File: src/rtl/prog_loader.sv
// UART boot loader: receives a 0xA5/count/words image and writes it into instruction memory.
// Define PROG_LOADER_CHECKSUM_EN to require a trailing XOR checksum byte on every frame.
module prog_loader #(
    parameter int CLK_HZ = 50000000,
    parameter int BAUD   = 115200,
    parameter int ADDR_W = 10
) (
    input  logic        clk,
    input  logic        rst_n,
    input  logic        uart_rx,
    output logic        im_we,
    output logic [31:0] im_waddr,
    output logic [31:0] im_wdata,
    output logic        cpu_run,
    output logic        err,
    output logic        busy
);

    localparam int DIV  = CLK_HZ / BAUD;
    localparam int HALF = DIV / 2;
    localparam int TW   = (DIV > 2) ? $clog2(DIV) : 1;
    localparam logic [TW-1:0] T_FULL = TW'(DIV - 1);
    localparam logic [TW-1:0] T_HALF = TW'(HALF - 1);
    localparam longint CAP = longint'(1) << ADDR_W;
    localparam logic [7:0] HDR = 8'hA5;

    // ---------------- RX front end ----------------
    typedef enum logic [1:0] {RX_IDLE, RX_START, RX_DATA, RX_STOP} rx_state_t;

    rx_state_t     rx_state, rx_nxt;
    logic          rx_meta, rx_sync, rx_prev;
    logic [TW-1:0] tmr;
    logic [2:0]    bit_idx;
    logic [7:0]    rx_byte;
    logic          half_hit, full_hit;
    logic          byte_valid, frame_err;

    assign half_hit = (tmr == T_HALF);
    assign full_hit = (tmr == T_FULL);

    always_ff @(posedge clk or negedge rst_n) begin
        if (!rst_n) rx_state <= RX_IDLE;
        else        rx_state <= rx_nxt;
    end

    always_comb begin
        rx_nxt = rx_state;
        case (rx_state)
            RX_IDLE:  if (rx_prev && !rx_sync) rx_nxt = RX_START;
            RX_START: if (half_hit) rx_nxt = rx_sync ? RX_IDLE : RX_DATA;
            RX_DATA:  if (full_hit && bit_idx == 3'd7) rx_nxt = RX_STOP;
            RX_STOP:  if (full_hit) rx_nxt = RX_IDLE;
            default:  rx_nxt = RX_IDLE;
        endcase
    end

    always_comb begin
        byte_valid = 1'b0;
        frame_err  = 1'b0;
        if (rx_state == RX_STOP && full_hit) begin
            byte_valid = rx_sync;
            frame_err  = !rx_sync;
        end
    end

    // Timer restarts at each sample point so later bits stay centred on the mid-start sample.
    always_ff @(posedge clk or negedge rst_n) begin
        if (!rst_n) begin
            rx_meta <= 1'b1;
            rx_sync <= 1'b1;
            rx_prev <= 1'b1;
            tmr     <= '0;
            bit_idx <= '0;
            rx_byte <= '0;
        end else begin
            rx_meta <= uart_rx;
            rx_sync <= rx_meta;
            rx_prev <= rx_sync;
            if (rx_state == RX_IDLE || (rx_state == RX_START && half_hit) || full_hit)
                tmr <= '0;
            else
                tmr <= tmr + 1'b1;
            if (rx_state == RX_START)
                bit_idx <= '0;
            else if (rx_state == RX_DATA && full_hit) begin
                bit_idx <= bit_idx + 1'b1;
                rx_byte <= {rx_sync, rx_byte[7:1]};
            end
        end
    end

    // ---------------- Frame FSM ----------------
    typedef enum logic [2:0] {
        S_IDLE, S_CNT_LO, S_CNT_HI, S_DATA,
`ifdef PROG_LOADER_CHECKSUM_EN
        S_CSUM,
`endif
        S_RUN, S_FAIL
    } state_t;

    state_t      state, state_nxt;
    logic [7:0]  cnt_lo;
    logic [15:0] n_in, n_words, word_cnt;
    logic [1:0]  byte_idx;
    logic [23:0] word;
    logic        count_bad, last_byte;
`ifdef PROG_LOADER_CHECKSUM_EN
    logic [7:0]  csum;
`endif

    assign n_in      = {rx_byte, cnt_lo};
    assign count_bad = (n_in == 16'd0) || (longint'(n_in) > CAP);
    assign last_byte = (byte_idx == 2'd3) && (word_cnt == n_words - 16'd1);

    always_ff @(posedge clk or negedge rst_n) begin
        if (!rst_n) state <= S_IDLE;
        else        state <= state_nxt;
    end

    always_comb begin
        state_nxt = state;
        case (state)
            S_RUN:  state_nxt = S_RUN;
            S_FAIL: state_nxt = S_IDLE;
            default: begin
                if (frame_err)
                    state_nxt = S_FAIL;
                else if (byte_valid) begin
                    case (state)
                        S_IDLE:   if (rx_byte == HDR) state_nxt = S_CNT_LO;
                        S_CNT_LO: state_nxt = S_CNT_HI;
                        S_CNT_HI: state_nxt = count_bad ? S_FAIL : S_DATA;
                        S_DATA: if (last_byte) begin
`ifdef PROG_LOADER_CHECKSUM_EN
                            state_nxt = S_CSUM;
`else
                            state_nxt = S_RUN;
`endif
                        end
`ifdef PROG_LOADER_CHECKSUM_EN
                        S_CSUM:   state_nxt = (rx_byte == csum) ? S_RUN : S_FAIL;
`endif
                        default:  state_nxt = state;
                    endcase
                end
            end
        endcase
    end

    always_comb begin
        cpu_run = 1'b0;
        busy    = 1'b0;
        case (state)
            S_CNT_LO, S_CNT_HI, S_DATA: busy = 1'b1;
`ifdef PROG_LOADER_CHECKSUM_EN
            S_CSUM: busy = 1'b1;
`endif
            S_RUN:  cpu_run = 1'b1;
            default: ;
        endcase
    end

    // Datapath: counters, word assembly and the registered memory write port.
    always_ff @(posedge clk or negedge rst_n) begin
        if (!rst_n) begin
            im_we    <= 1'b0;
            im_waddr <= '0;
            im_wdata <= '0;
            err      <= 1'b0;
            cnt_lo   <= '0;
            n_words  <= '0;
            word_cnt <= '0;
            byte_idx <= '0;
            word     <= '0;
`ifdef PROG_LOADER_CHECKSUM_EN
            csum     <= '0;
`endif
        end else begin
            im_we <= 1'b0;
            if (state == S_IDLE && state_nxt == S_CNT_LO) begin
                err      <= 1'b0;
                word_cnt <= '0;
                byte_idx <= '0;
`ifdef PROG_LOADER_CHECKSUM_EN
                csum     <= '0;
`endif
            end
            if (state == S_CNT_LO && byte_valid)
                cnt_lo <= rx_byte;
            if (state == S_CNT_HI && state_nxt == S_DATA)
                n_words <= n_in;
            if (state == S_DATA && byte_valid) begin
                byte_idx <= byte_idx + 1'b1;
                word     <= {rx_byte, word[23:8]};
`ifdef PROG_LOADER_CHECKSUM_EN
                csum     <= csum ^ rx_byte;
`endif
                if (byte_idx == 2'd3) begin
                    im_we    <= 1'b1;
                    im_waddr <= {14'd0, word_cnt, 2'b00};
                    im_wdata <= {rx_byte, word};
                    word_cnt <= word_cnt + 16'd1;
                end
            end
            if (state_nxt == S_FAIL)
                err <= 1'b1;
        end
    end

endmodule

File: config.mk
export PLATFORM = ihp-sg13g2
export DESIGN_NAME = prog_loader
export DESIGN_NICKNAME = d
export VERILOG_FILES = /design/src/rtl/prog_loader.sv
export SDC_FILE = /design/constraint.sdc
export NUM_CORES = 1
export LEC_CHECK = 0
export ABC_AREA = 1
export BUFFER_PORTS_ARGS = -buffer_cell sg13g2_buf_2
export CAP_MARGIN = 15
export CORE_MARGIN = 24
export CORE_UTILIZATION = 40
export DETAILED_ROUTE_END_ITERATION = 10
export PLACE_DENSITY = 0.65
export SYNTH_ARGS = -nofsm -noshare
export SYNTH_HDL_FRONTEND = slang
export SYNTH_SLANG_ARGS = --single-unit
File: constraint.sdc
create_clock -name clk -period 4.55 [get_ports clk]
set_clock_uncertainty 0.2 [all_clocks]
set_input_delay 0.91 -clock clk [delete_from_list [all_inputs] [get_ports clk]]
set_output_delay 0.91 -clock clk [all_outputs]
set_load 0.05 [all_outputs]
File: ihp-sg13g2_excerpts/config.mk
# Excerpt of ihp-sg13g2/config.mk
# The design's config.mk overrides what is set with ?=.
export DONT_USE_CELLS += \
sg13g2_lgcp_1 \
sg13g2_sighold \
sg13g2_slgcp_1 \
sg13g2_dfrbp_2
export MIN_ROUTING_LAYER    ?= Metal2
export MAX_ROUTING_LAYER    ?= Metal5
File: ihp-sg13g2_excerpts/tech.lef
# Excerpt of ihp-sg13g2/lef/sg13g2_tech.lef
LAYER Metal1
  TYPE ROUTING ;
  DIRECTION HORIZONTAL ;
  PITCH 0.42 ;
  WIDTH 0.16 ;
END Metal1
LAYER Metal2
  TYPE ROUTING ;
  DIRECTION VERTICAL ;
  PITCH 0.48 ;
  WIDTH 0.20 ;
END Metal2
LAYER Metal3
  TYPE ROUTING ;
  DIRECTION HORIZONTAL ;
  PITCH 0.42 ;
  WIDTH 0.20 ;
END Metal3
LAYER Metal4
  TYPE ROUTING ;
  DIRECTION VERTICAL ;
  PITCH 0.48 ;
  WIDTH 0.20 ;
END Metal4
LAYER Metal5
  TYPE ROUTING ;
  DIRECTION HORIZONTAL ;
  PITCH 0.42 ;
  WIDTH 0.20 ;
END Metal5
# Excerpt of ihp-sg13g2/lef/sg13g2_stdcell.lef
SITE CoreSite
  CLASS CORE ;
  SIZE 0.48 BY 3.78 ;
END CoreSite
File: ihp-sg13g2_excerpts/setRC.tcl
# Excerpt of ihp-sg13g2/setRC.tcl
# Resistance in kohm and capacitance in pF, per um of wire. Final timing uses extracted values instead.
set_layer_rc -layer Metal2 -resistance 2.53519E-03 -capacitance 1.69121E-04
set_layer_rc -layer Metal3 -resistance 1.54329E-03 -capacitance 1.82832E-04
set_layer_rc -layer Metal4 -resistance 6.31424E-04 -capacitance 1.66454E-04
set_layer_rc -layer Metal5 -resistance 6.84051E-04 -capacitance 8.57431E-05
set_wire_rc -signal -resistance 2.07259E-03 -capacitance 1.73072E-04
set_wire_rc -clock -resistance 2.48603E-03 -capacitance 1.44812E-04
File: ihp-sg13g2_excerpts/cells.lib
/* An excerpt, not the whole library; the values are those that the flow read. It holds, for a
   selection of cell families, the type with the most total area after synthesis of run 1. Some
   cells of the worst setup path after synthesis of run 1 are included. Delay tables are given for
   some arcs of that path. Further tables are examples, with their first few index points only.
   Other cells, attributes and tables are omitted. */
/* ihp-sg13g2/lib/sg13g2_stdcell_typ_1p20V_25C.lib */
library (sg13g2_stdcell_typ_1p20V_25C) {
  delay_model : table_lookup;
  capacitive_load_unit (1,pf);
  leakage_power_unit : "1pW";
  time_unit : "1ns";
  voltage_unit : "1V";
  nom_temperature : 25;
  nom_voltage : 1.2;
  operating_conditions (sg13g2_stdcell_typ_1p20V_25C) {
    process : 1;
    temperature : 25;
    voltage : 1.2;
  }
  lu_table_template (TIMING_DELAY_7x7ds1) {
    variable_1 : input_net_transition;
    variable_2 : total_output_net_capacitance;
  }
  power_lut_template (passive_POWER_7x1ds1) {
    variable_1 : input_transition_time;
  }
  cell (sg13g2_buf_8) {
    area : 23.5872;
    pin (X) {
      direction : "output";
      function : "A";
      timing () {
        related_pin : "A";
        timing_sense : positive_unate;
        timing_type : combinational;
        cell_fall (TIMING_DELAY_7x7ds1) {
          index_1 ("0.0186, 0.0966, 0.174, 0.3294, 0.6408, 1.263, 2.5074");
          index_2 ("0.001, 0.1872, 0.312, 0.5184, 0.864, 1.44, 2.4");
          values ( \
            "0.0630408, 0.128584, 0.164302, 0.222447, 0.319423, 0.480942, 0.749679", \
            "0.100198, 0.166951, 0.202729, 0.260967, 0.357986, 0.519298, 0.787991", \
            "0.124937, 0.193854, 0.229647, 0.287936, 0.384826, 0.546217, 0.814808", \
            "0.160674, 0.234479, 0.270332, 0.328381, 0.425315, 0.58644, 0.855168", \
            "0.209615, 0.292884, 0.329405, 0.386781, 0.483137, 0.643491, 0.912004", \
            "0.270826, 0.368124, 0.405768, 0.465241, 0.5607, 0.720198, 0.98756", \
            "0.347584, 0.465706, 0.509064, 0.569767, 0.666411, 0.82741, 1.09411" \
          );
        }
      }
    }
    pin (A) {
      direction : "input";
      capacitance : 0.00856578;
      rise_capacitance : 0.00870885;
      fall_capacitance : 0.00842272;
    }
  }
  cell (sg13g2_dfrbpq_1) {
    area : 48.9888;
    cell_leakage_power : 510.516;
    pin (Q) {
      direction : "output";
      function : "IQ";
      timing () {
        related_pin : "CLK";
        timing_sense : non_unate;
        timing_type : rising_edge;
        cell_fall (TIMING_DELAY_7x7ds1) {
          index_1 ("0.0186, 0.0966, 0.174, 0.3294, 0.6408, 1.263, 2.5074");
          index_2 ("0.001, 0.0234, 0.039, 0.0648, 0.108, 0.18, 0.3");
          values ( \
            "0.154285, 0.209118, 0.243731, 0.300859, 0.396453, 0.555453, 0.820278", \
            "0.191894, 0.246853, 0.281603, 0.338701, 0.434144, 0.593605, 0.857955", \
            "0.217177, 0.272107, 0.306819, 0.363899, 0.459339, 0.618299, 0.883161", \
            "0.253708, 0.308658, 0.343414, 0.400468, 0.495945, 0.654813, 0.919667", \
            "0.304544, 0.359502, 0.394272, 0.451322, 0.546755, 0.705678, 0.97054", \
            "0.373717, 0.428682, 0.463415, 0.520528, 0.615938, 0.774976, 1.03977", \
            "0.460282, 0.51517, 0.549932, 0.607023, 0.702482, 0.861511, 1.12629" \
          );
        }
      }
    }
    pin (CLK) {
      direction : "input";
      capacitance : 0.00276968;
      rise_capacitance : 0.00296935;
      fall_capacitance : 0.00253673;
      internal_power () {
        rise_power (passive_POWER_7x1ds1) {
          index_1 ("0.0186, 0.0966, 0.174");
          values ( \
            "0.0110468, 0.0106605, 0.0106869" \
          );
        }
      }
    }
    pin (D) {
      direction : "input";
      capacitance : 0.00141962;
      rise_capacitance : 0.00140953;
      fall_capacitance : 0.00142972;
    }
    pin (RESET_B) {
      direction : "input";
      capacitance : 0.00508666;
      rise_capacitance : 0.00509659;
      fall_capacitance : 0.00507838;
    }
    ff (IQ,IQN) {
      clear : "RESET_B'";
      clocked_on : "CLK";
      next_state : "D";
    }
  }
  cell (sg13g2_nand2_1) {
    area : 7.2576;
    cell_leakage_power : 81.2456;
    pin (Y) {
      direction : "output";
      function : "!(A*B)";
    }
    pin (A) {
      direction : "input";
      capacitance : 0.00288593;
      rise_capacitance : 0.00292764;
      fall_capacitance : 0.00284422;
    }
    pin (B) {
      direction : "input";
      capacitance : 0.00297812;
      rise_capacitance : 0.00309603;
      fall_capacitance : 0.0028602;
    }
  }
  cell (sg13g2_nand3_1) {
    area : 9.072;
    pin (Y) {
      direction : "output";
      function : "!(A*B*C)";
      timing () {
        related_pin : "B";
        timing_sense : negative_unate;
        timing_type : combinational;
        cell_fall (TIMING_DELAY_7x7ds1) {
          index_1 ("0.0186, 0.0966, 0.174, 0.3294, 0.6408, 1.263, 2.5074");
          index_2 ("0.001, 0.0234, 0.039, 0.0648, 0.108, 0.18, 0.3");
          values ( \
            "0.0533148, 0.188643, 0.281644, 0.435409, 0.692412, 1.12095, 1.83511", \
            "0.0793009, 0.223065, 0.316535, 0.470481, 0.727995, 1.15692, 1.87092", \
            "0.0964369, 0.254611, 0.349713, 0.504202, 0.761771, 1.19054, 1.9057", \
            "0.119542, 0.308527, 0.411013, 0.569884, 0.82877, 1.25777, 1.97299", \
            "0.151558, 0.395689, 0.514605, 0.689952, 0.960926, 1.39386, 2.10871", \
            "0.19783, 0.52577, 0.675432, 0.886294, 1.19177, 1.65365, 2.38264", \
            "0.268195, 0.709684, 0.911292, 1.18024, 1.55747, 2.09096, 2.88425" \
          );
        }
      }
    }
    pin (A) {
      direction : "input";
      capacitance : 0.00287977;
      rise_capacitance : 0.00291574;
      fall_capacitance : 0.0028438;
    }
    pin (B) {
      direction : "input";
      capacitance : 0.00300949;
      rise_capacitance : 0.00311491;
      fall_capacitance : 0.00290407;
    }
    pin (C) {
      direction : "input";
      capacitance : 0.00297917;
      rise_capacitance : 0.00310025;
      fall_capacitance : 0.00285809;
    }
  }
  cell (sg13g2_o21ai_1) {
    area : 9.072;
    cell_leakage_power : 126.64;
    pin (Y) {
      direction : "output";
      function : "!((A1+A2)*B1)";
    }
    pin (A1) {
      direction : "input";
      capacitance : 0.00337155;
      rise_capacitance : 0.00346418;
      fall_capacitance : 0.00327892;
    }
    pin (A2) {
      direction : "input";
      capacitance : 0.0033406;
      rise_capacitance : 0.00352754;
      fall_capacitance : 0.00315366;
    }
    pin (B1) {
      direction : "input";
      capacitance : 0.00320963;
      rise_capacitance : 0.00329962;
      fall_capacitance : 0.00311964;
    }
  }
}
# The excerpt's cells in the synthesized netlist of run 1
# synth_cells_by_type
lib_cell	n	total_area_um2
dfrbpq_1	144	7054.4
nand2_1	167	1212.0
o21ai_1	81	734.8
nand3_1	55	499.0
buf_8	4	94.3
types not in the excerpt (24)	306	2581.9
all cells	757	12176.4

# Cell delays on the worst setup path before layout of run 1
# Ideal clock, no wire load.
# synth_launch
path_kind	register to register
launch_clk_at_ns	0.0000
# synth_path_arcs
lib_cell	pins	edges	input_slew_ns	output_load_pF	cell_delay_ns	t_out_ns
dfrbpq_1	CLK->Q	rise->fall	0.0000	0.0226	0.1982	0.1982
nor2_2	B->Y	fall->rise	0.0764	0.0088	0.0733	0.2715
nand4_1	A->Y	rise->fall	0.0633	0.0133	0.1729	0.4445
nor3_2	C->Y	fall->rise	0.1823	0.0139	0.1503	0.5948
nand4_1	A->Y	rise->fall	0.1430	0.0111	0.1824	0.7771
nor3_2	C->Y	fall->rise	0.1694	0.0116	0.1361	0.9133
nand3_1	A->Y	rise->fall	0.1283	0.0114	0.1486	1.0619
nand2_1	B->Y	fall->rise	0.1306	0.0029	0.0660	1.1279
nand2_1	A->Y	rise->fall	0.0471	0.0028	0.0468	1.1747
nand2_1	A->Y	fall->rise	0.0343	0.0027	0.0322	1.2069
nor2b_2	B_N->Y	rise->rise	0.0318	0.0060	0.0997	1.3066
nand2_2	B->Y	rise->fall	0.0488	0.0086	0.0603	1.3668
nand2_2	A->Y	fall->rise	0.0486	0.0086	0.0401	1.4070
nand2_2	A->Y	rise->fall	0.0395	0.0028	0.0376	1.4446
nand2_1	A->Y	fall->rise	0.0279	0.0057	0.0392	1.4838
nand2_2	A->Y	rise->fall	0.0407	0.0055	0.0442	1.5279
nand2_2	A->Y	fall->rise	0.0331	0.0091	0.0364	1.5644
nand3_1	B->Y	rise->fall	0.0409	0.0084	0.1064	1.6707
buf_8	A->X	fall->fall	0.0982	0.0424	0.1156	1.7863
buf_16	A->X	fall->fall	0.0337	0.0311	0.0757	1.8620
nand3_1	A->Y	fall->rise	0.0223	0.0029	0.0323	1.8943
nand2_1	A->Y	rise->fall	0.0338	0.0014	0.0365	1.9307
# synth_capture
arrival_ns	1.9307
required_time_ns	4.2307
slack_ns	2.3000

==> results.cfg, run 1 <==
[power]
cellLeakagePower_nw = 1040
peakVddDrop_mv = 5.22
cellPowerDensity_nw_per_um2 = 233
total_power_mw = 3.35

[critical_path]
worstSetupPathType = register to register
crit_required_ns = 4.60
ff2ff_path_depth = 21
worst_setup_path_start_kind = register
crit_arrival_ns = 2.95
setup.worst_path.end_class = register
timing.critical_path.fanout_max = 8

[place]
place_hpwl_um = 15400
placer_congestion = 0.472
dp_cells = 842
pre_cts_ws_ns = 1.64
numPortBuffers = 54

[logic_synthesis]
synth_ff_type = dfrbpq_1
synth_seq_cells = 144
synth.top_cells.by_count = 167 x nand2_1, 144 x dfrbpq_1, 94 x inv_1
synthMostInstantiatedCell = nand2_1
largest_area_contributor_in_the_netlist = dfrbpq_1
yosys-top-cells-area = dfrbpq_1 58%, nand2_1 10%, o21ai_1 6.0%
netlist-cell-type-count = 29
ys.warnings.count = 1
yosysSeqAreaShare_pct = 57.9
synthCells = 757
synthesis.area_um2 = 12200
synthesis.area_per_instance_um2 = 16.1
synth.top_cell.area_share_pct = 57.9

[final_layout]
fin_nets = 897
syn2layout_area_growth_pct = 18.2
final_cells = 908
layout.filler_cells = 1699
n_antenna_cell = 0
post-route-util_pct = 48.6
final_layout_size_suffix_gt1_share_pct = 12.9

[routing]
routed.top_layer = Metal4
route.antenna.remaining_nets = 0
wl_metal2_um = 11000
drt-vias-per-instance = 5.69
totalWireLength_um = 20300
dr_wl_metal3_um = 9040
drt-initial-drc-count = 202
drt-pass1-iter-count = 4
metal4WireLength_um = 194
drcViolationCount = 0
wl_per_cell_um = 22.3
dr_total_vias = 5166

[grt]
grt_overflow = 0
pin_count_of_the_biggest_net_entering_global_routing = 17
track_usage_pct = 5.62
antenna_violations_before_repair = 0
grt_pass1_wl_um = 32200
grt_pass1_vias = 5242

[floorplan]
placementRows = 45
tapcell.inserted = 0
ioPinCount = 71
die_height_um = 222
die_area_um2 = 49500
fp.dieW_um = 222
core_region_area_um2 = 29600
initial_utilization_pct = 41.1

[cts]
numCtsBuffers = 49
cts_buffer_depth = 3
ctsResizeCount = 0
cts.reportedPaths.clkPinSlew_ns = 0.03
tritoncts = done
h-tree-depth = 5
clkLatencyLatePin_ns = 0.37
cts_root_buffer = buf_8
cts.sink_count = 144

[timing]
fanout_violations = 1
timing.final.ws_setup_ns = 1.65
tns_ns = 0
grt_setup_unrepaired = no
timing.slew.headroom_pct = 86.9
final_hold_viol_count = 0
period_minus_slack_ns = 2.90
fin_crit_sh_pct = 63.8
finalMaxSlewViolations = 0
clock.fmax_mhz = 344
worst-slew-pin-transition_ns = 0.329
setup_violations = 0

[outcome]
status = complete, but fails checks
failing_checks = max-fanout violations

[hold_path]
min_delay_path_depth = 0
min_path_type = register to register

[job]
max_cap_viol_count = 0
registers in the layout (all words and copies together) (netlist names):
name      count
tmr           9
n_words      16
word         24
rx_sync       1
im_waddr     16
err           1
byte_idx      2
word_cnt     16
im_we         1
state         3
im_wdata     32
rx_state      2
rx_prev       1
bit_idx       3
rx_byte       8
rx_meta       1
cnt_lo        8
worst paths after layout:
kind | startpoint | endpoint | slack (ns)
worst max-delay path | n_words[1]$_DFFE_PN0P_ | word_cnt[8]$_DFF_PN0_ | 1.65
worst min-delay path | rx_sync$_DFF_PN1_ | rx_prev$_DFF_PN1_ | 0.07
worst max register to register | n_words[1]$_DFFE_PN0P_ | word_cnt[8]$_DFF_PN0_ | 1.65
worst min register to register | rx_sync$_DFF_PN1_ | rx_prev$_DFF_PN1_ | 0.07
max in group asynchronous | rst_n | im_wdata[1]$_DFFE_PN0P_ | 2.66
min in group asynchronous | rst_n | tmr[7]$_DFF_PN0_ | 0.57
routing by layer:
metal / vias to the layer above / track usage [%]
Metal2: 2296 / 13.7
Metal5: - / 0
Metal1: 2821 / -
Metal3: 49 / 9.25
Metal4: 0 / 0
layout make-up:
type | count | area, µm² | area share [%]
flip-flops and latches | 144 | 7050 | 49.0
multi-input cells | 477 | 4200 | 29.2
clock buffers | 49 | 1500 | 10.4
repair buffers | 112 | 920 | 6.39
inverters | 94 | 512 | 3.55
tie cells | 16 | 116 | 0.807
clock inverters | 16 | 87.1 | 0.605
critical path: stages, from the launching register on:
cell and delay [ns]:
dfrbpq_1 0.23, nor2_2 0.09, nand4_1 0.20, nor3_2 0.18, nand4_1 0.21, nor3_2 0.16, nand3_1 0.19, nand2_1 0.08
nand2_1 0.06, nand2_1 0.04, nor2b_2 0.11, nand2_2 0.07, nand2_2 0.05, nand2_2 0.04, nand2_1 0.04, nand2_2 0.05
nand2_2 0.04, nand3_1 0.29, buf_1 0.19, buf_1 0.16, nand3_1 0.07, nand2_1 0.04
through the flow:
stage	area [µm²]	hold WS, ns
after floorplan	12300	-0.0164
after global placement	12800	-0.0158
after detailed placement	12800	-0.0158
after CTS	14400	0.0744
after global routing	14400	0.0851
final	14400	0.0717
logic make-up (layout without fill, tap and decap cells):
family / count (synthesis) / after routing / share of synthesized area, %
AOI/OAI and AO/OA: 106 / 106 / 8.02
xor gates and xnor gates: 16 / 16 / 1.91
buffers and inverters: 135 / 271 / 7.50
DFF: 144 / 144 / 57.9
muxes: 12 / 12 / 1.79
other: 1 / 16 / 0.0596
and+or+nand+nor: 343 / 343 / 22.8
cell usage in the layout, fill, tap and decap left out:
cell | netlist | routed
nand2_1 | 167 | 167
dfrbpq_1 | 144 | 144
inv_1 | 94 | 110
o21ai_1 | 81 | 81
nor2_1 | 64 | 64
buf_1 | 36 | 57
nand3_1 | 55 | 55
buf_2 | 0 | 54
buf_8 | 4 | 33
a21oi_1 | 22 | 22
nor3_1 | 19 | 19
tielo | 1 | 16
buf_16 | 1 | 16
xnor2_1 | 15 | 15
mux2_1 | 12 | 12
nand4_1 | 9 | 9
nor4_1 | 6 | 6
nand2_2 | 6 | 6
nand2b_1 | 4 | 4
nor3_2 | 4 | 4
nor2b_1 | 3 | 3
nor2b_2 | 2 | 2
nor2_2 | 1 | 1
xor2_1 | 1 | 1
nand3b_1 | 1 | 1
a21oi_2 | 1 | 1
a21o_1 | 1 | 1
and3_1 | 1 | 1
and2_1 | 1 | 1
a221oi_1 | 1 | 1
dlygate4sd3_1 | 0 | 1
power by group:
| part | internal [mW] | switching (mW) |
|---|---|---|
| clock network | 1.05 | 0.449 |
| registers | 1.74 | 0.0163 |
| logic | 0.0225 | 0.0636 |
timing repair:
item | CTS | global route
hold buffers | 1 | 0
setup buffers | 0 | 0
hold endpoints to repair | 1 | 0
Note: power is estimated with default switching activity, not from simulation.
==> run 2, diff against run 1 <==
ABC_AREA = 0   (was 1)
PLACE_DENSITY = 0.67   (was 0.65)
clock period = 2.39 ns   (was 4.55 ns; I/O delays follow)
==> run 2 against run 1 <==
- the run still ends with max-fanout violations unresolved
- power is 92% higher
- largest power group unchanged
- register-to-register slack worse by 1.4 ns
- die area is 1.2% higher
- clock power is 91% higher
- clock-buffer cell count stayed put
- design area is 0.31% lower
- flip-flop and latch count stayed put
- combinational power is 130% higher
- area after synthesis is 1.5% higher
- worst setup slack worse by 1.4 ns
- critical path depth is 13 lower
- critical path type unchanged
- first-iteration DRC count is 19% higher
- critical endpoint is now err$_DFFE_PN0P_
==> results.cfg, run 2 <==
[outcome]
status = complete, but fails checks
failing_checks = max-fanout violations

[final_layout]
final_design_area_no_fill_um2 = 14400
largestRegisters = im_wdata: 32 flops, word: 24 flops
largest_register = im_wdata
fin_nets = 721
final_cells = 732
n_antenna_cell = 0
largest_reg_flops = 32
final_layout_size_suffix_gt1_share_pct = 15.6
syn2layout_area_growth_pct = 16.1
layout_common_cells = 144 x dfrbpq_1, 99 x mux2_1, 62 x buf_1, 56 x buf_2, 38 x o21ai_1
layout_commonest_cell = dfrbpq_1

[hold_path]
min_to = rx_meta$_DFF_PN1_
min_path_type = primary input to register
min_delay_path_depth = 2
holdCritStartpoint = uart_rx

[routing]
totalWireLength_um = 20900
drt-initial-drc-count = 241
dr_total_vias = 4639
drt-pass1-iter-count = 4
route.antenna.remaining_nets = 0
drt-vias-per-instance = 6.34
dr_wl_metal3_um = 8890
wl_per_cell_um = 28.6
metal4WireLength_um = 242
drcViolationCount = 0
wl_metal2_um = 11800

[critical_path]
critPathBufInv = 0
levels_on_crit_path = 8
timing.critical_path.fanout_max = 8
cp_slowest_cell = nor4_2
setup.worst_path.end_class = register
crit_chain = nor4_2, nand3_1, nor4_1, nor3_1, nor4_1, a21oi_1, nor2_1, a21o_1
regToRegStartpoint = n_words[0]$_DFFE_PN0P_
crit_required_ns = 2.43
worstSetupPathType = register to register
ff2ff_path_depth = 8
max_stage_delay_ns = 0.32
cpLargestDelayFamily = simple AND/OR/NAND/NOR gates
crit_path_frequent_cell = nor4_1
worst_setup_path_start_kind = register
r2r_setup_slack_ns = 0.26
rr_endpoint = err$_DFFE_PN0P_
crit_arrival_ns = 2.17

[power]
peakVddDrop_mv = 5.82
p_sw_mw = 1.04
comb_power_share_pct = 3.1
swShare_pct = 16.1
cellLeakagePower_nw = 1080
p_int_mw = 5.41
pwr-share-clk_pct = 44.5
cellPowerDensity_nw_per_um2 = 449
power.share.sequential_pct = 52.4

[logic_synthesis]
synth_seq_cells = 144
largest_area_contributor_in_the_netlist = dfrbpq_1
ys.warnings.count = 1
netlist-cell-type-count = 34
synthMostInstantiatedCell = dfrbpq_1
synthesis.area_um2 = 12400
synthesis.area_per_instance_um2 = 20.6
synthCells = 600
synth.top_cells.by_count = 144 x dfrbpq_1, 99 x mux2_1, 40 x buf_1
synth.top_cell.area_share_pct = 57.1
yosys-top-cells-area = dfrbpq_1 57%, mux2_1 15%, o21ai_1 2.8%
yosysSeqAreaShare_pct = 57.1
synth_ff_type = dfrbpq_1

[place]
placed_area_um2 = 12700
dp_cells = 666
numPortBuffers = 54
place_hpwl_um = 15300
placer_congestion = 0.533

[floorplan]
core_region_area_um2 = 29900
die_area_um2 = 50100
die_height_um = 224
placementRows = 45
ioPinCount = 71
tapcell.inserted = 0
fp.dieW_um = 224
initial_utilization_pct = 41.4

[cts]
clkLatencyLatePin_ns = 0.37
cts.sink_count = 144
tritoncts = done
numCtsBuffers = 49
h-tree-depth = 5
cts.reportedPaths.clkPinSlew_ns = 0.03
cts_root_buffer = buf_8
cts_buffer_depth = 3

[timing]
final_hold_viol_count = 0
clock.fmax_mhz = 470
grt_setup_unrepaired = no
timing.slew.headroom_pct = 80.5
tns_ns = 0
fin_crit_sh_pct = 89.1
holdWs_ns = 0.0280
worst-slew-pin-transition_ns = 0.488
setup_violations = 0
finalMaxSlewViolations = 0
fanout_violations = 1
period_minus_slack_ns = 2.13

[grt]
grt_pass1_vias = 4972
grt_overflow = 0
antenna_violations_before_repair = 0
track_usage_pct = 5.64
pin_count_of_the_biggest_net_entering_global_routing = 17
grt_pass1_wl_um = 33700

[job]
max_cap_viol_count = 0
-- run 2: cell count changes in the layout (fill, tap and decap cells not counted), sizes merged, moves of 29 or more --
cell,change
o21ai,-43
mux2,+87
nor2,-29
nand2,-155
nand3,-33
inv,-76
-- run 2: power by group through the flow --
stage	clock network (mW)	registers, mW	logic (mW)
after floorplan	0	3.39	0.167
after global placement	0	3.40	0.190
after detailed placement	0	3.40	0.198
after CTS	2.89	3.38	0.200
after global routing	3.01	3.38	0.227
final	2.87	3.38	0.199
-- run 2: routing by layer --
layer	share of wire, %	track usage, %	vias to the layer above
Metal5	0	0	-
Metal4	1.2	0	0
Metal3	42	8.83	71
Metal2	56	14.3	2144
Metal1	-	-	2424
-- run 2: per-stage QoR --
step	total power, mW	utilization, %	worst slack (ns)
global route	6.62	48.0	0.00381
finish	6.44	48.0	0.261
global placement	3.59	42.6	0.317
floorplan	3.55	-	0.537
detailed placement	3.60	42.6	0.242
CTS	6.47	48.0	0.218
-- run 2: repair_timing --
action / CTS / global route
setup buffers: 0 / 0
resized for setup: 0 / 0
endpoints found under the setup margin: 0 / 1
hold buffers: 1 / 0
hold endpoints to repair: 1 / 0
-- run 2: worst max-delay path by stage --
stage	startpoint	end
3_5_place_dp	n_words[0]$_DFFE_PN0P_	err$_DFFE_PN0P_
2_1_floorplan	word_cnt[2]$_DFF_PN0_	word_cnt[15]$_DFF_PN0_
4_1_cts	n_words[1]$_DFFE_PN0P_	err$_DFFE_PN0P_
3_3_place_gp	n_words[0]$_DFFE_PN0P_	err$_DFFE_PN0P_
6_report	n_words[0]$_DFFE_PN0P_	err$_DFFE_PN0P_
5_1_grt	n_words[1]$_DFFE_PN0P_	err$_DFFE_PN0P_
-- run 2: final cells by class --
cell class / instances / area [µm²]
Tie cell: 16 / 116
Fill cell: 1631 / 15500
Inverter: 18 / 103
Timing Repair Buffer: 120 / 989
Multi-Input combinational cell: 369 / 4500
Sequential cell: 144 / 7050
Clock buffer: 49 / 1500
Clock inverter: 16 / 87.1
-- run 2: cells by family (layout without fill, tap and decap cells) --
family	after synthesis	in the layout	share of synthesized area [%]
multiplexers	99	99	14.5
flip-flops	144	144	57.1
AO/OA/AOI/OAI	81	81	6.41
AND/OR/NAND/NOR	168	168	13.0
other	1	16	0.0587
buffers and inverters	86	203	6.50
XOR/XNOR	21	21	2.47
-- run 2: worst reg2reg max path: cells and delay by family, from the launching register on --
| family | cells | stage delay, ns |
|---|---|---|
| flip-flops | 1 | 0.21 |
| AO/OA/AOI/OAI | 2 | 0.27 |
| AND/OR/NAND/NOR | 6 | 1.33 |
==> run 3, diff against run 2 <==
CORE_ASPECT_RATIO = 1.25   (was unset)
CORE_UTILIZATION = 35   (was 40)
PLACE_DENSITY = 0.61   (was 0.67)
==> run 3 against run 2 <==
- the flow still finishes with violations (max-fanout violations)
- worst setup slack lost 0.022 ns
- combinational power about the same
- maximum frequency fell by 1.0%
- critical path type unchanged
- critical path depth fell by 2
- largest cell class unchanged
- flip-flop and latch count unchanged
==> results.cfg, run 3 (same netlist as run 2, synthesis figures left out) <==
[timing]
timing.slew.headroom_pct = 78.2
grt_setup_unrepaired = no
worst-slew-pin-transition_ns = 0.546
fin_crit_sh_pct = 90.0
period_minus_slack_ns = 2.15
fanout_violations = 1
finalMaxSlewViolations = 0
tns_ns = 0
clock.fmax_mhz = 465
final_hold_viol_count = 0
setup_violations = 0

[place]
dp_cells = 664
place_hpwl_um = 15500
numPortBuffers = 54
placer_congestion = 0.477

[final_layout]
largest_reg_flops = 32
layout_commonest_cell = dfrbpq_1
final_cells = 732
largestRegisters = im_wdata: 32 flops, word: 24 flops
final_layout_size_suffix_gt1_share_pct = 15.4
largest_register = im_wdata
syn2layout_area_growth_pct = 16.1
n_antenna_cell = 0
layout_common_cells = 144 x dfrbpq_1, 99 x mux2_1, 62 x buf_1, 56 x buf_2, 38 x o21ai_1
fin_nets = 721

[cts]
cts_buffer_depth = 3
cts.reportedPaths.clkPinSlew_ns = 0.02
cts_root_buffer = buf_8
cts.sink_count = 144
ctsResizeCount = 0
tritoncts = done
numCtsBuffers = 49
h-tree-depth = 5
clkLatencyLatePin_ns = 0.37

[floorplan]
die_height_um = 258
tapcell.inserted = 0
placementRows = 54
die_area_um2 = 55800
core_region_area_um2 = 34300
ioPinCount = 71
initial_utilization_pct = 36.0
fp.dieW_um = 216

[routing]
drt-vias-per-instance = 6.34
totalWireLength_um = 21100
drcViolationCount = 0
dr_total_vias = 4642
drt-initial-drc-count = 223
drt-pass1-iter-count = 4
route.antenna.remaining_nets = 0
wl_per_cell_um = 28.8

[job]
max_cap_viol_count = 0

[critical_path]
cp_slowest_cell = nor4_1
worst_setup_path_start_kind = register
crit_arrival_ns = 2.20
crit_chain = nand4_1, nor4_2, nand4_1, nor4_1, buf_1, mux2_1
crit_path_frequent_cell = nand4_1
setup.worst_path.end_class = register
worstSetupPathType = register to register
max_stage_delay_ns = 0.51
critPathBufInv = 1
crit_required_ns = 2.44
cpLargestDelayFamily = simple AND/OR/NAND/NOR gates
timing.critical_path.fanout_max = 7

[grt]
grt_pass1_wl_um = 33000
grt_overflow = 0
antenna_violations_before_repair = 0
pin_count_of_the_biggest_net_entering_global_routing = 17
grt_pass1_vias = 4775
track_usage_pct = 5.07

[power]
cellPowerDensity_nw_per_um2 = 449
peakVddDrop_mv = 4.59
cellLeakagePower_nw = 1350

[hold_path]
min_path_type = register to register

[outcome]
status = complete, but fails checks
failing_checks = max-fanout violations
run 3: changes by cell type in the layout (fill, tap and decap cells not counted):
cell | before | now
dlygate4sd3_1 | 1 | 2
buf_4 | 1 | 0
run 3: per-stage QoR:
stage                     hold slack (ns)  setup WS [ns]  util [%]  instance area (µm²)  total power [mW]
after global routing                0.107         0.0674      41.9                14400              6.61
final                              0.0882          0.239      41.9                14400              6.44
after global placement            -0.0153          0.257      37.1                12700              3.59
after floorplan                   -0.0164          0.537         -                12500              3.55
after detailed placement          -0.0108          0.137      37.1                12700              3.60
after CTS                          0.0935          0.150      41.8                14300              6.46
run 3: area by class of cell:
cell class / instances / area [µm²]
tie cells: 16 / 116
flip-flops and latches: 144 / 7050
repair buffers: 120 / 991
clock buffers: 49 / 1500
clock inverters: 16 / 87.1
multi-input cells: 369 / 4500
fillers: 1996 / 19900
inverters: 18 / 103
run 3: path summary, 6_finish.rpt:
check	start	to	slack, ns	cells past startpoint
min in group asynchronous	rst_n	word_cnt[11]$_DFF_PN0_	0.15	1
max in group asynchronous	rst_n	im_waddr[6]$_DFFE_PN0P_	1.18	4
worst max register to register	tmr[5]$_DFF_PN0_	n_words[5]$_DFFE_PN0P_	0.24	6
worst min-delay path	im_waddr[13]$_DFFE_PN0P_	im_waddr[13]$_DFFE_PN0P_	0.09	2
worst min register to register	im_waddr[13]$_DFFE_PN0P_	im_waddr[13]$_DFFE_PN0P_	0.09	2
worst max-delay path	tmr[5]$_DFF_PN0_	n_words[5]$_DFFE_PN0P_	0.24	6
run 3: power by group:
part,total (mW),switching [mW],internal (mW)
Combinational,0.201,0.136,0.0647
Sequential,3.38,0.0361,3.34
Clock,2.87,0.863,2.00
run 3: tightest hold or removal path: stages (launching register included):
cell,delay [ns]
dfrbpq_1,0.17
nand2_1,0.04
o21ai_1,0.04
run 3: what timing repair did:
| action | 4_1_cts | 5_1_grt |
|---|---|---|
| setup endpoints to repair | 0 | 1 |
| hold buffers | 2 | 0 |
| hold endpoints to repair | 2 | 0 |
| setup buffers | 0 | 1 |
run 3: per-layer routing:
metal   track usage [%]  vias to the layer above  share of wire (%)  wire length (µm)
Metal1                -                     2427                  -                 -
Metal2             13.3                     2164                 57             12100
Metal3             7.66                       51                 42              8790
Metal4                0                        0                1.1               225
Metal5                0                        -                  0                 0
